<file path="config.mk">
export PLATFORM = ihp-sg13g2
export DESIGN_NAME = uart_rx_bram_loader
export DESIGN_NICKNAME = d
export VERILOG_FILES = /design/src/rtl/uart_rx_bram_loader.sv
export SDC_FILE = /design/constraint.sdc
export NUM_CORES = 1
export LEC_CHECK = 0
export ABC_AREA = 1
export BUFFER_PORTS_ARGS = -buffer_cell sg13g2_buf_2
export CELL_PAD_IN_SITES_DETAIL_PLACEMENT = 2
export CELL_PAD_IN_SITES_GLOBAL_PLACEMENT = 2
export CORE_ASPECT_RATIO = 1.2
export CORE_MARGIN = 35
export CORE_UTILIZATION = 38
export DETAILED_ROUTE_END_ITERATION = 6
export HOLD_SLACK_MARGIN = 0.15
export PLACE_DENSITY = 0.87
export SYNTH_ARGS = -nofsm -noshare
export SYNTH_HDL_FRONTEND = slang
export SYNTH_SLANG_ARGS = --single-unit
export TNS_END_PERCENT = 30
</file>
<file path="constraint.sdc">
create_clock -name clk -period 1.9 [get_ports clk]
set_input_delay 0.38 -clock clk [delete_from_list [all_inputs] [get_ports clk]]
set_output_delay 0.38 -clock clk [all_outputs]
set_load 0.05 [all_outputs]
</file>
<file path="src/rtl/uart_rx_bram_loader.sv">
// UART 8N1 receiver that streams bytes sequentially into a BRAM write port.
// Define UART_RX_PARITY_EN to receive 8E1 frames and discard bytes whose parity fails.
module uart_rx_bram_loader #(
  parameter int CLK_FREQ  = 100000000,
  parameter int BAUD      = 9600,
  parameter int ADDR_W    = 16,
  parameter int NUM_BYTES = 4096
) (
  input  logic              clk,
  input  logic              reset,
  input  logic              rx,
  input  logic              arm,
  output logic              bram_we,
  output logic [ADDR_W-1:0] bram_addr,
  output logic [7:0]        bram_din,
  output logic [ADDR_W:0]   byte_count,
  output logic              loading,
  output logic              load_complete,
  output logic              frame_err
);

  localparam int CPB   = CLK_FREQ / BAUD;
  localparam int CNT_W = $clog2(CPB);
  localparam logic [CNT_W-1:0]  FULL_C = CNT_W'(CPB - 1);
  localparam logic [CNT_W-1:0]  HALF_C = CNT_W'(CPB / 2 - 1);
  localparam logic [ADDR_W:0]   LAST_C = (ADDR_W + 1)'(NUM_BYTES);

  typedef enum logic [2:0] {
    S_IDLE,
    S_START,
    S_DATA,
`ifdef UART_RX_PARITY_EN
    S_PARITY,
`endif
    S_STOP,
    S_WRITE
  } state_t;

  state_t           state, state_n;
  logic [CNT_W-1:0] cnt, cnt_n;
  logic [2:0]       bit_idx, bit_idx_n;
  logic [7:0]       shreg, shreg_n;
  logic             rx_meta, rxs, rxs_d;
  logic             set_ferr;
  logic             tick;
  logic [ADDR_W:0]  count_inc;
`ifdef UART_RX_PARITY_EN
  logic             par_bad, par_bad_n;
`else
  logic             par_bad;
  assign par_bad = 1'b0;
`endif

  // Synchroniser plus one delay stage for falling-edge detection; idle line is 1.
  always_ff @(posedge clk or negedge reset) begin
    if (!reset) begin
      rx_meta <= 1'b1;
      rxs     <= 1'b1;
      rxs_d   <= 1'b1;
    end else begin
      rx_meta <= rx;
      rxs     <= rx_meta;
      rxs_d   <= rxs;
    end
  end

  always_ff @(posedge clk or negedge reset) begin
    if (!reset) begin
      state   <= S_IDLE;
      cnt     <= '0;
      bit_idx <= '0;
      shreg   <= '0;
`ifdef UART_RX_PARITY_EN
      par_bad <= 1'b0;
`endif
    end else begin
      state   <= state_n;
      cnt     <= cnt_n;
      bit_idx <= bit_idx_n;
      shreg   <= shreg_n;
`ifdef UART_RX_PARITY_EN
      par_bad <= par_bad_n;
`endif
    end
  end

  assign tick = (cnt == FULL_C);

  always_comb begin
    state_n   = state;
    cnt_n     = cnt + 1'b1;
    bit_idx_n = bit_idx;
    shreg_n   = shreg;
    set_ferr  = 1'b0;
`ifdef UART_RX_PARITY_EN
    par_bad_n = par_bad;
`endif
    case (state)
      S_IDLE: begin
        cnt_n = '0;
        if (rxs_d && !rxs) state_n = S_START;
      end
      S_START: begin
        if (cnt == HALF_C) begin
          cnt_n     = '0;
          bit_idx_n = '0;
          state_n   = rxs ? S_IDLE : S_DATA;
        end
      end
      S_DATA: begin
        if (tick) begin
          cnt_n     = '0;
          shreg_n   = {rxs, shreg[7:1]};
          bit_idx_n = bit_idx + 3'd1;
`ifdef UART_RX_PARITY_EN
          if (bit_idx == 3'd7) state_n = S_PARITY;
`else
          if (bit_idx == 3'd7) state_n = S_STOP;
`endif
        end
      end
`ifdef UART_RX_PARITY_EN
      S_PARITY: begin
        if (tick) begin
          cnt_n     = '0;
          par_bad_n = ^{shreg, rxs};
          set_ferr  = ^{shreg, rxs};
          state_n   = S_STOP;
        end
      end
`endif
      S_STOP: begin
        if (tick) begin
          cnt_n    = '0;
          set_ferr = !rxs;
          state_n  = (rxs && !par_bad) ? S_WRITE : S_IDLE;
        end
      end
      S_WRITE: begin
        cnt_n   = '0;
        state_n = S_IDLE;
      end
      default: begin
        cnt_n   = '0;
        state_n = S_IDLE;
      end
    endcase
  end

  assign count_inc = byte_count + 1'b1;

  // The next free address equals byte_count, so bram_addr keeps the last written address.
  always_ff @(posedge clk or negedge reset) begin
    if (!reset) begin
      bram_we       <= 1'b0;
      bram_addr     <= '0;
      bram_din      <= '0;
      byte_count    <= '0;
      loading       <= 1'b0;
      load_complete <= 1'b0;
      frame_err     <= 1'b0;
    end else begin
      bram_we <= 1'b0;
      if (arm) begin
        loading       <= 1'b1;
        bram_addr     <= '0;
        byte_count    <= '0;
        load_complete <= 1'b0;
        frame_err     <= 1'b0;
      end else begin
        if (set_ferr) frame_err <= 1'b1;
        if (state == S_WRITE && loading) begin
          bram_we    <= 1'b1;
          bram_din   <= shreg;
          bram_addr  <= byte_count[ADDR_W-1:0];
          byte_count <= count_inc;
          if (count_inc == LAST_C) begin
            load_complete <= 1'b1;
            loading       <= 1'b0;
          end
        end
      end
    end
  end

endmodule

</file>
* Yosys cells after proc, flatten, opt, wreduce, memory -nomap -nowiden *
Cells that the tools add are included.

storage, ports and cells
  flip-flop bits (word level) = 76
  input bits = 4
  output and inout bits = 45
  word-level logic and storage cells = 75

cells by class
  add/sub/neg operators = 3
  eq/ne operators = 13
  muxes and demuxes = 30
  bitwise operators = 1
  reduce and logical (&&, ||, !) cells = 14

operators by type and width
  operator                                                                  number
  17-bit 2-to-1 mux                                                         2
  16-bit 2-to-1 mux                                                         2
  14-bit 2-to-1 mux                                                         2
  14-bit case mux with 2 select lines                                       1
  3-bit 2-to-1 mux                                                          8
  17-bit by 1-bit adder with 17-bit output (second input constant)          1
  17-bit by 13-bit equality test with 1-bit output (second input constant)  1
  14-bit by 1-bit adder with 14-bit output (second input constant)          1
  14-bit by 13-bit equality test with 1-bit output (second input constant)  1
  14-bit equality test (second input constant)                              1
  1-bit 2-to-1 mux                                                          12
  3-bit case mux with 4 select lines                                        1
  2-bit inequality test (second input constant)                             5
  2-bit nonzero test                                                        4
  3-bit by 2-bit equality test with 1-bit output (second input constant)    2
  3-bit equality test (second input constant)                               2
  3-bit case mux with 2 select lines                                        1
  2-bit AND reduction                                                       3
  5-bit AND reduction                                                       1
  3-bit by 1-bit adder with 3-bit output (second input constant)            1
  3-bit by 1-bit equality test with 1-bit output (second input constant)    1
  3-bit logical NOT                                                         1
  3-bit AND reduction                                                       1
  1-bit logical AND                                                         2
  other kinds (4)                                                           4

* Depth between registers and ports, before layout *
Gate-level depths: netlist (run 1).

  depth after elaboration = 5
  gate-level depth with buffers = 16
  depth with buffers taken out = 16

* Worst setup path before layout (run 1) *
Ideal clock, no wire load.

  path type = register to register
  from = register byte_count[0]
  to = register loading
  setup time = 0.121 ns
  arrival = 1.628 ns
  required time = 1.779 ns
  setup slack = 0.151 ns
  cell stages (with the launch flop) = 14
  buffers on the path = 0
  clock period less this slack = 1.749 ns
  path through = dfrbpq_1 nand2_2 nor3_2 nand4_1 nor3_2 nand4_1 nor3_2 nand3_1 nand2_1 nor2b_2 nor2b_2 nand2_2 nand2_1 nand2_1

on the way
  longest elaborated chain between the ends = 4

ends and longest elaborated chain
  element                                           RTL line  text
  start: declaration                                16        output logic [ADDR_W:0] byte_count,
  start signal: assignment                          176       byte_count <= count_inc;
  17-bit by 1-bit adder with 17-bit output          150       assign count_inc = byte_count + 1'b1;
  17-bit by 13-bit equality test with 1-bit output  177       if (count_inc == LAST_C) begin
  2-bit nonzero test (no line)                      --
  2-bit AND reduction (no line)                     --
  end signal: assignment                            159       loading <= 1'b0;
  end signal: assignment                            165       loading <= 1'b1;
  end signal: assignment                            179       loading <= 1'b0;
  end: declaration                                  17        output logic loading,

Every way passes these cells.
A chain may end at the register's enable or synchronous reset.

* Final worst setup path (run 1) *
Same ends and word-level chain as after synthesis.

==> results by group, run 1 <==
Status
  • Status: complete, but fails checks
  • Failing checks: max-fanout violations

Synth
  • Synth Register Bits: 76
  • Multiplexer area fraction after synthesis: 0.603%
  • Netlist cell types: 24
  • Post-synthesis compound-gate area fraction: 10.4%
  • Post-Syn Area per Cell: approximately 17 µm²
  • Yosys Warn Count: 1
  • Synth Instances: about 360
  • Area of the mapped netlist: 6020 µm²
  • Seq/Total Area, Yosys: about three fifths
  • Syn nets: 365
  • Ys flop type: dfrbpq_1
  • Main combinational cell family by area after synthesis: simple AND/OR/NAND/NOR gates
  • Xor/xnor share of the synthesized area: 0%
  • Simple-Gate Fraction of Synth Area: a little over a fifth

Floorplanning
  • Io pins: 49
  • Die Wd: between 150 and 200 µm
  • Core area: 15,200 µm²
  • Tap cells: 0
  • Initial Util: 39.7%
  • Die area: 38,400 µm²
  • DIE HEIGHT: 208 µm
  • Row count: 35

Power
  • Seq pwr share: 60.8%
  • Total Power: roughly 4000 µW
  • Leak: 0.530 µW
  • Switching Fraction: 21.6%
  • Comb power frac: 12.4%
  • Peak supply drop: about 7 mV
  • PwrDens: 565 nW/µm²
  • Sw Pwr: 862 µW
  • P_int: 3130 µW
  • Clock share of power: 26.8%

Worst setup path
  • Worst reg2reg path endpoint: loading
  • Worst-path fanout max: 5
  • Worst EP required: roughly 2100 ps
  • Worst path arrival time: 1980 ps
  • Critical path endpoint category: register
  • Startpoint types: register
  • R2R Path Start: byte_count[0]
  • R2R setup slack: between 100 and 150 ps
  • Reg2Reg Depth: 14
  • Critical path class: register to register

Clocking
  • Clk root buf: buf_4
  • Clk Latency, worst-skew pair: roughly 330 ps
  • Clock transition at the registers of the reported paths: 30 ps
  • CTS tree: done
  • H-tree depth: 4
  • CTS max path bufs: 2
  • Sink Count: 76
  • TritonCTS Buffers: 17

Drt
  • Residual DRC count: 0
  • WL/cell: 29.9 µm
  • DRT Pass-1 Iters: 4
  • DRT iter0 DRCs: 120
  • Vias per cell: about 6.2
  • Vias: ~2,800
  • Final WL: 13,600 µm
  • Antenna-violating nets left: 0

GRT
  • Total GRT Usage: 4.84%
  • GR Overflow Total: 0
  • Vias in the first global route: 3,031
  • First-pass GRT wire length: 21,000 µm
  • Antenna violations before repair: 0
  • Pin count of the biggest net entering global routing: 17

Layout
  • Area grow syn2layout: 17.4%
  • # fillers: 988
  • Antenna diodes: 0
  • Layout cell share with drive strength beyond 1: between 10% and 20%
  • NumNets Final: 456

Placed design
  • PortBufs: 48
  • DP Wirelength: 10,500 µm
  • GP Congestion: around 0.53

Timing
  • Final Cycle Share: 93.2%
  • Final hold vios: 0
  • Worst-Margin Slew: just over 300 ps
  • Setup tns final: 0 ps
  • Max-fanout violation count: 1
  • Slew Limit Fails: 0
  • Fmax: between 500 and 600 MHz
  • Rel. slew slack: 87.6%
  • Final setup fails: 0
  • Crit path time final: ~1800 ps
  • Clk_skew: 5.69 ps

Min path
  • Class of the worst hold path: register to register
  • WHS Path Cells: 0
  • Hold wc startpoint: rx_meta
  • Hold Path End: rxs

Run
  • Maxcap violations: 0
-- timing repair --
item / 4_1_cts / 5_1_grt
gates resized for setup: 0 / 3
endpoints found under the setup margin: 0 / 6
hold buffers: 1 / 0
endpoints found under the hold margin: 1 / 0
setup buffers: 0 / 4
-- cells in the final DEF (no fill, tap or decap), drive strengths merged --
cell type and instances:
a21oi 20, and3 1, o21ai 46, nand2 57
a221oi 1, nor2b 6, buf 96, dfrbpq 76
a22oi 1, inv 61, nor4 6, mux2 2
nand3b 1, nand2b 4, dlygate4sd3 1, nand3 12
nand4 7, nor2 34, nor3 22
-- area by class of cell --
class                      instances  area [µm²]  area share [%]
clock buffer                      17         392            5.54
clock inverter                     4        21.8           0.308
inverter                          57         312            4.41
multi-input combinational        220        1940            27.4
sequential                        76        3720            52.7
timing repair buffer              80         682            9.65
-- sequential cells by signal (all words and copies together), names as in the netlist, 3 cells and up --
register / flops
cnt: 14
bit_idx: 3
bram_addr: 16
shreg: 8
bram_din: 8
byte_count: 17
state: 3
-- kinds of logic after synthesis --
| logic type | Yosys count |
|---|---|
| buffers and inverters | 65 |
| muxes | 2 |
| DFF | 76 |
| and+or+nand+nor | 150 |
| AOI/OAI and AO/OA | 68 |
-- per-stage QoR --
step / area [µm²] / instances / hold WS, ps / setup slack [ps] / utilization [%]
finish: 7070 / 454 / 194 / 130 / 46.6
floorplan: 6020 / 361 / 184 / 151 / -
CTS: 7030 / 450 / 196 / 73.9 / 46.3
global route: 7070 / 454 / 201 / -29.7 / 46.6
global placement: 6600 / 428 / 185 / 269 / 43.5
detailed placement: 6600 / 428 / 186 / 93.1 / 43.5
-- critical path, stage by stage, from the launching register on --
cell      delay [ps]
dfrbpq_1         230
nand2_2          100
nor3_2           130
nand4_1          140
buf_2            120
nor3_2           100
nand4_1          190
nor3_2           180
nand3_1          130
nand2_1           70
nor2b_2           50
nor2b_2           70
nand2_2           60
nand2_1           40
nand2_1           40
-- cells in the mapped netlist, types with 6 or more instances --
master,count,area [µm²]
nor3_1,19,172
nand3_1,12,109
nor2_1,33,240
nand2_1,55,399
nand4_1,7,76.2
o21ai_1,46,417
nor4_1,6,65.3
a21oi_1,20,181
buf_1,7,50.8
dfrbpq_1,76,3720
inv_1,56,305
-- power groups by stage --
| stage | Sequential, µW | Combinational, µW | Clock, µW |
|---|---|---|---|
| global route | 2440 | 546 | 1150 |
| floorplan | 2550 | 195 | 0 |
| finish | 2430 | 494 | 1070 |
| CTS | 2430 | 502 | 1090 |
| detailed placement | 2450 | 492 | 0 |
| global placement | 2440 | 470 | 0 |
-- worst max-delay path by stage --
| stage | startpoint | to | slack, ps | cells past startpoint |
|---|---|---|---|---|
| 2_1_floorplan | byte_count[0] | loading | 150 | 13 |
| 3_3_place_gp | byte_count[0] | loading | 270 | 13 |
| 3_5_place_dp | byte_count[0] | loading | 90 | 13 |
| 4_1_cts | byte_count[0] | load_complete | 70 | 12 |
| 5_1_grt | byte_count[0] | loading | -30 | 13 |
| 6_report | byte_count[0] | loading | 130 | 14 |
-- metal layers --
layer / wire length (µm) / part of all wire, % / GRT usage [%]
Metal2: 7730 / 57 / 12.7
Metal3: 5720 / 42 / 7.24
Metal4: 139 / 1.0 / 0
Metal5: 0 / 0 / 0
(Power assumes the default switching activity.)
==> inputs of run 2 (changes only) <==
--- a/config.mk
+++ b/config.mk
@@ -14,6 +14,7 @@
 export CORE_UTILIZATION = 38
 export DETAILED_ROUTE_END_ITERATION = 6
 export HOLD_SLACK_MARGIN = 0.15
+export MAX_ROUTING_LAYER = Metal4
 export PLACE_DENSITY = 0.87
 export SYNTH_ARGS = -nofsm -noshare
 export SYNTH_HDL_FRONTEND = slang
==> constraint.sdc (replaced) <==
create_clock -name clk -period 1.9 [get_ports clk]
set_input_delay 0.38 -clock clk [delete_from_list [all_inputs] [get_ports clk]]
set_output_delay 0.38 -clock clk [all_outputs]
set_load 0.1 [all_outputs]
==> run 2 against run 1 <==
  * Sequential power about the same
  * Highest routed layer unchanged
  * Die area unchanged
  * Routed wire length up 3.3%
  * The flow still finishes with violations (max-fanout violations)
  * First-iteration DRC count rose by 33%
  * Global-route usage is 2.0 points higher
  * Flip-flop and latch count stayed put
  * Register-to-register slack worse by 60 ps
  * Setup slack got worse by 57 ps
  * Sequential share of layout area decreased by 0.59 points
  * Combinational power is 25% higher
  * Critical path type unchanged
  * Worst hold slack gained 1.6 ps
  * Cell count is 2.4% higher
==> results by group, run 2 (synthesized netlist as in run 1, its figures left out) <==
Layout
  • Most frequent cells in the layout: 72 x dfrbpq_1, 60 x inv_1, 53 x nand2_1, 51 x buf_2, 46 x o21ai_1
  • # fillers: 995 (+0.71%)
  • Most common cell after layout, fill and taps aside: dfrbpq_1
  • NumNets Final: 456 (unchanged)
  • Area grow syn2layout: 19.0%
  • Top flop regs: byte_count (17), bram_addr (16), cnt (14)
  • Antenna diodes: 0 (unchanged)
  • Post-Layout Cell Count: 465 (+2.4%)
  • Reg with most FFs: byte_count
  • Max reg flops: 17 (unchanged)
  • Layout cell share with drive strength beyond 1: 18.5% (+0.87 points)

Worst setup path
  • Startpoint types: register
  • Reg2Reg Depth: 14 (unchanged)
  • Worst-path fanout max: 5 (unchanged)
  • Critical path class: register to register
  • Cell chain of the critical path: nand2_2 > nor3_2 > nand4_1 > nor3_2 > nand4_1 > buf_2 > nor3_2 > nand3_1 > nand2_1 > nor2b_2 > nor2b_2 > nand2_2 > nand2_1 > nand2_1
  • Largest stage delay, worst path: 240 ps (about the same)
  • Worst path arrival time: 2050 ps (+70 ps)
  • CP bufs+invs: 1 (unchanged)
  • Crit-path slowest cell: nand4_1
  • Critical path endpoint category: register
  • Worst EP required: 2120 ps (about the same)
  • Number of cells on the critical path: 14 (unchanged)
  • Cell family with most CP delay: simple AND/OR/NAND/NOR gates

Clocking
  • Clk root buf: buf_4
  • Sink Count: 76 (unchanged)
  • H-tree depth: 4 (unchanged)
  • Clock transition at the registers of the reported paths: 30 ps (about the same)
  • CTS max path bufs: 2 (unchanged)
  • Clk Latency, worst-skew pair: 340 ps (about the same)
  • TritonCTS Buffers: 17 (unchanged)
  • CTS tree: done

Drt
  • DRT Pass-1 Iters: 4 (unchanged)
  • DRT iter0 DRCs: 160 (+33%)
  • Antenna-violating nets left: 0 (unchanged)
  • Final WL: 14,000 µm (+3.3%)
  • Vias: 2,869 (+2.7%)
  • Vias per cell: 6.17 (+0.29%)
  • WL/cell: 30.2 µm (+0.83%)
  • Residual DRC count: 0 (unchanged)

Floorplanning
  • Io pins: 49 (unchanged)
  • Tap cells: 0 (unchanged)
  • DIE HEIGHT: 208 µm (unchanged)
  • Row count: 35 (unchanged)
  • Die area: 38,400 µm² (unchanged)
  • Initial Util: 39.7% (unchanged)
  • Die Wd: 185 µm (unchanged)
  • Core area: 15,200 µm² (unchanged)

GRT
  • Vias in the first global route: 3,014 (-0.56%)
  • Antenna violations before repair: 0 (unchanged)
  • Total GRT Usage: 6.84% (+2.0 points)
  • Pin count of the biggest net entering global routing: 17 (unchanged)
  • GR Overflow Total: 0 (unchanged)
  • First-pass GRT wire length: 21,500 µm (+2.5%)

Min path
  • WHS Path Cells: 0 (unchanged)
  • Class of the worst hold path: register to register

Timing
  • Final worst slack: 72.9 ps (-56.8 ps)
  • Final setup fails: 0 (unchanged)
  • Worst-Margin Slew: 335 ps (+25.0 ps)
  • Rel. slew slack: 86.6% (-1.0 points)
  • Crit path time final: 1830 ps (+56.8 ps)
  • Fmax: 547 MHz (-3.1%)
  • Final hold vios: 0 (unchanged)
  • Final Cycle Share: 96.2% (+3.0 points)
  • Slew Limit Fails: 0 (unchanged)
  • Clk_skew: 4.64 ps (-1.05 ps)
  • Max-fanout violation count: 1 (unchanged)
  • RSZ-0062 raised after global routing: true

Placed design
  • # placed instances: 427 (-0.23%)
  • GP Congestion: 0.644 (+22%)
  • Dpl ws: 55.6 ps (-37.5 ps)
  • PortBufs: 48 (unchanged)
  • DP Wirelength: 10,500 µm (-0.10%)

Power
  • Leak: 0.525 µW (-1.0%)
  • PwrDens: 590 nW/µm² (+4.5%)
  • Peak supply drop: 3.88 mV (-44%)

Run
  • Maxcap violations: 0 (unchanged)

Status
  • Failing checks: max-fanout violations
  • Status: complete, but fails checks
run 2: cell count changes in the layout (fill, tap and decap cells not counted):
cell | previous run | this run
buf_1 | 28 | 39
dfrbpq_1 | 76 | 72
dfrbpq_2 | 0 | 4
nand2_1 | 55 | 53
nand2_2 | 2 | 4
run 2: cell type report:
type	count	area (µm²)	share of cell area, %
Timing Repair Buffer	80	682	9.52
Clock inverter	4	21.8	0.304
Inverter	57	312	4.36
Sequential cell	76	3730	52.1
Clock buffer	28	472	6.59
Multi-Input combinational cell	220	1950	27.2
run 2: routing by layer:
layer	GRT usage [%]	wire (µm)	up-vias
Metal1	-	-	1443
Metal2	13.6	8460	1401
Metal3	6.84	5480	25
Metal4	0.0576	86	0
Metal5	-	0	-
run 2: worst paths after layout:
kind / startpoint / to / slack, ps
min in group asynchronous: reset / shreg[7] / 290
max: byte_count[0] / loading / 70
min: rx_meta / rxs / 200
max in group asynchronous: reset / byte_count[14] / 1030
min reg2reg: rx_meta / rxs / 200
max reg2reg: byte_count[0] / loading / 70
run 2: power breakdown:
part           switching [µW]  internal, µW  total [µW]
clock network             467           706        1170
registers                74.9          2360        2430
logic                     487           131         618
run 2: through the flow:
step / total power, µW / util, % / area (µm²) / hold slack, ps / TNS, ps
after global routing: 4370 / 47.2 / 7160 / 205 / -313
after global placement: 3050 / 43.5 / 6600 / 184 / 0
after floorplan: 2880 / - / 6030 / 184 / 0
after CTS: 4250 / 46.9 / 7110 / 200 / 0
final: 4230 / 47.2 / 7160 / 196 / 0
after detailed placement: 3080 / 43.5 / 6600 / 188 / 0
run 2: repair_timing:
action,CTS,global route
setup buffers,0,5
hold endpoints to repair,1,0
hold buffers,1,0
setup endpoints to repair,1,6
gates resized for setup,1,4
cloned,0,0
pin swaps,0,3
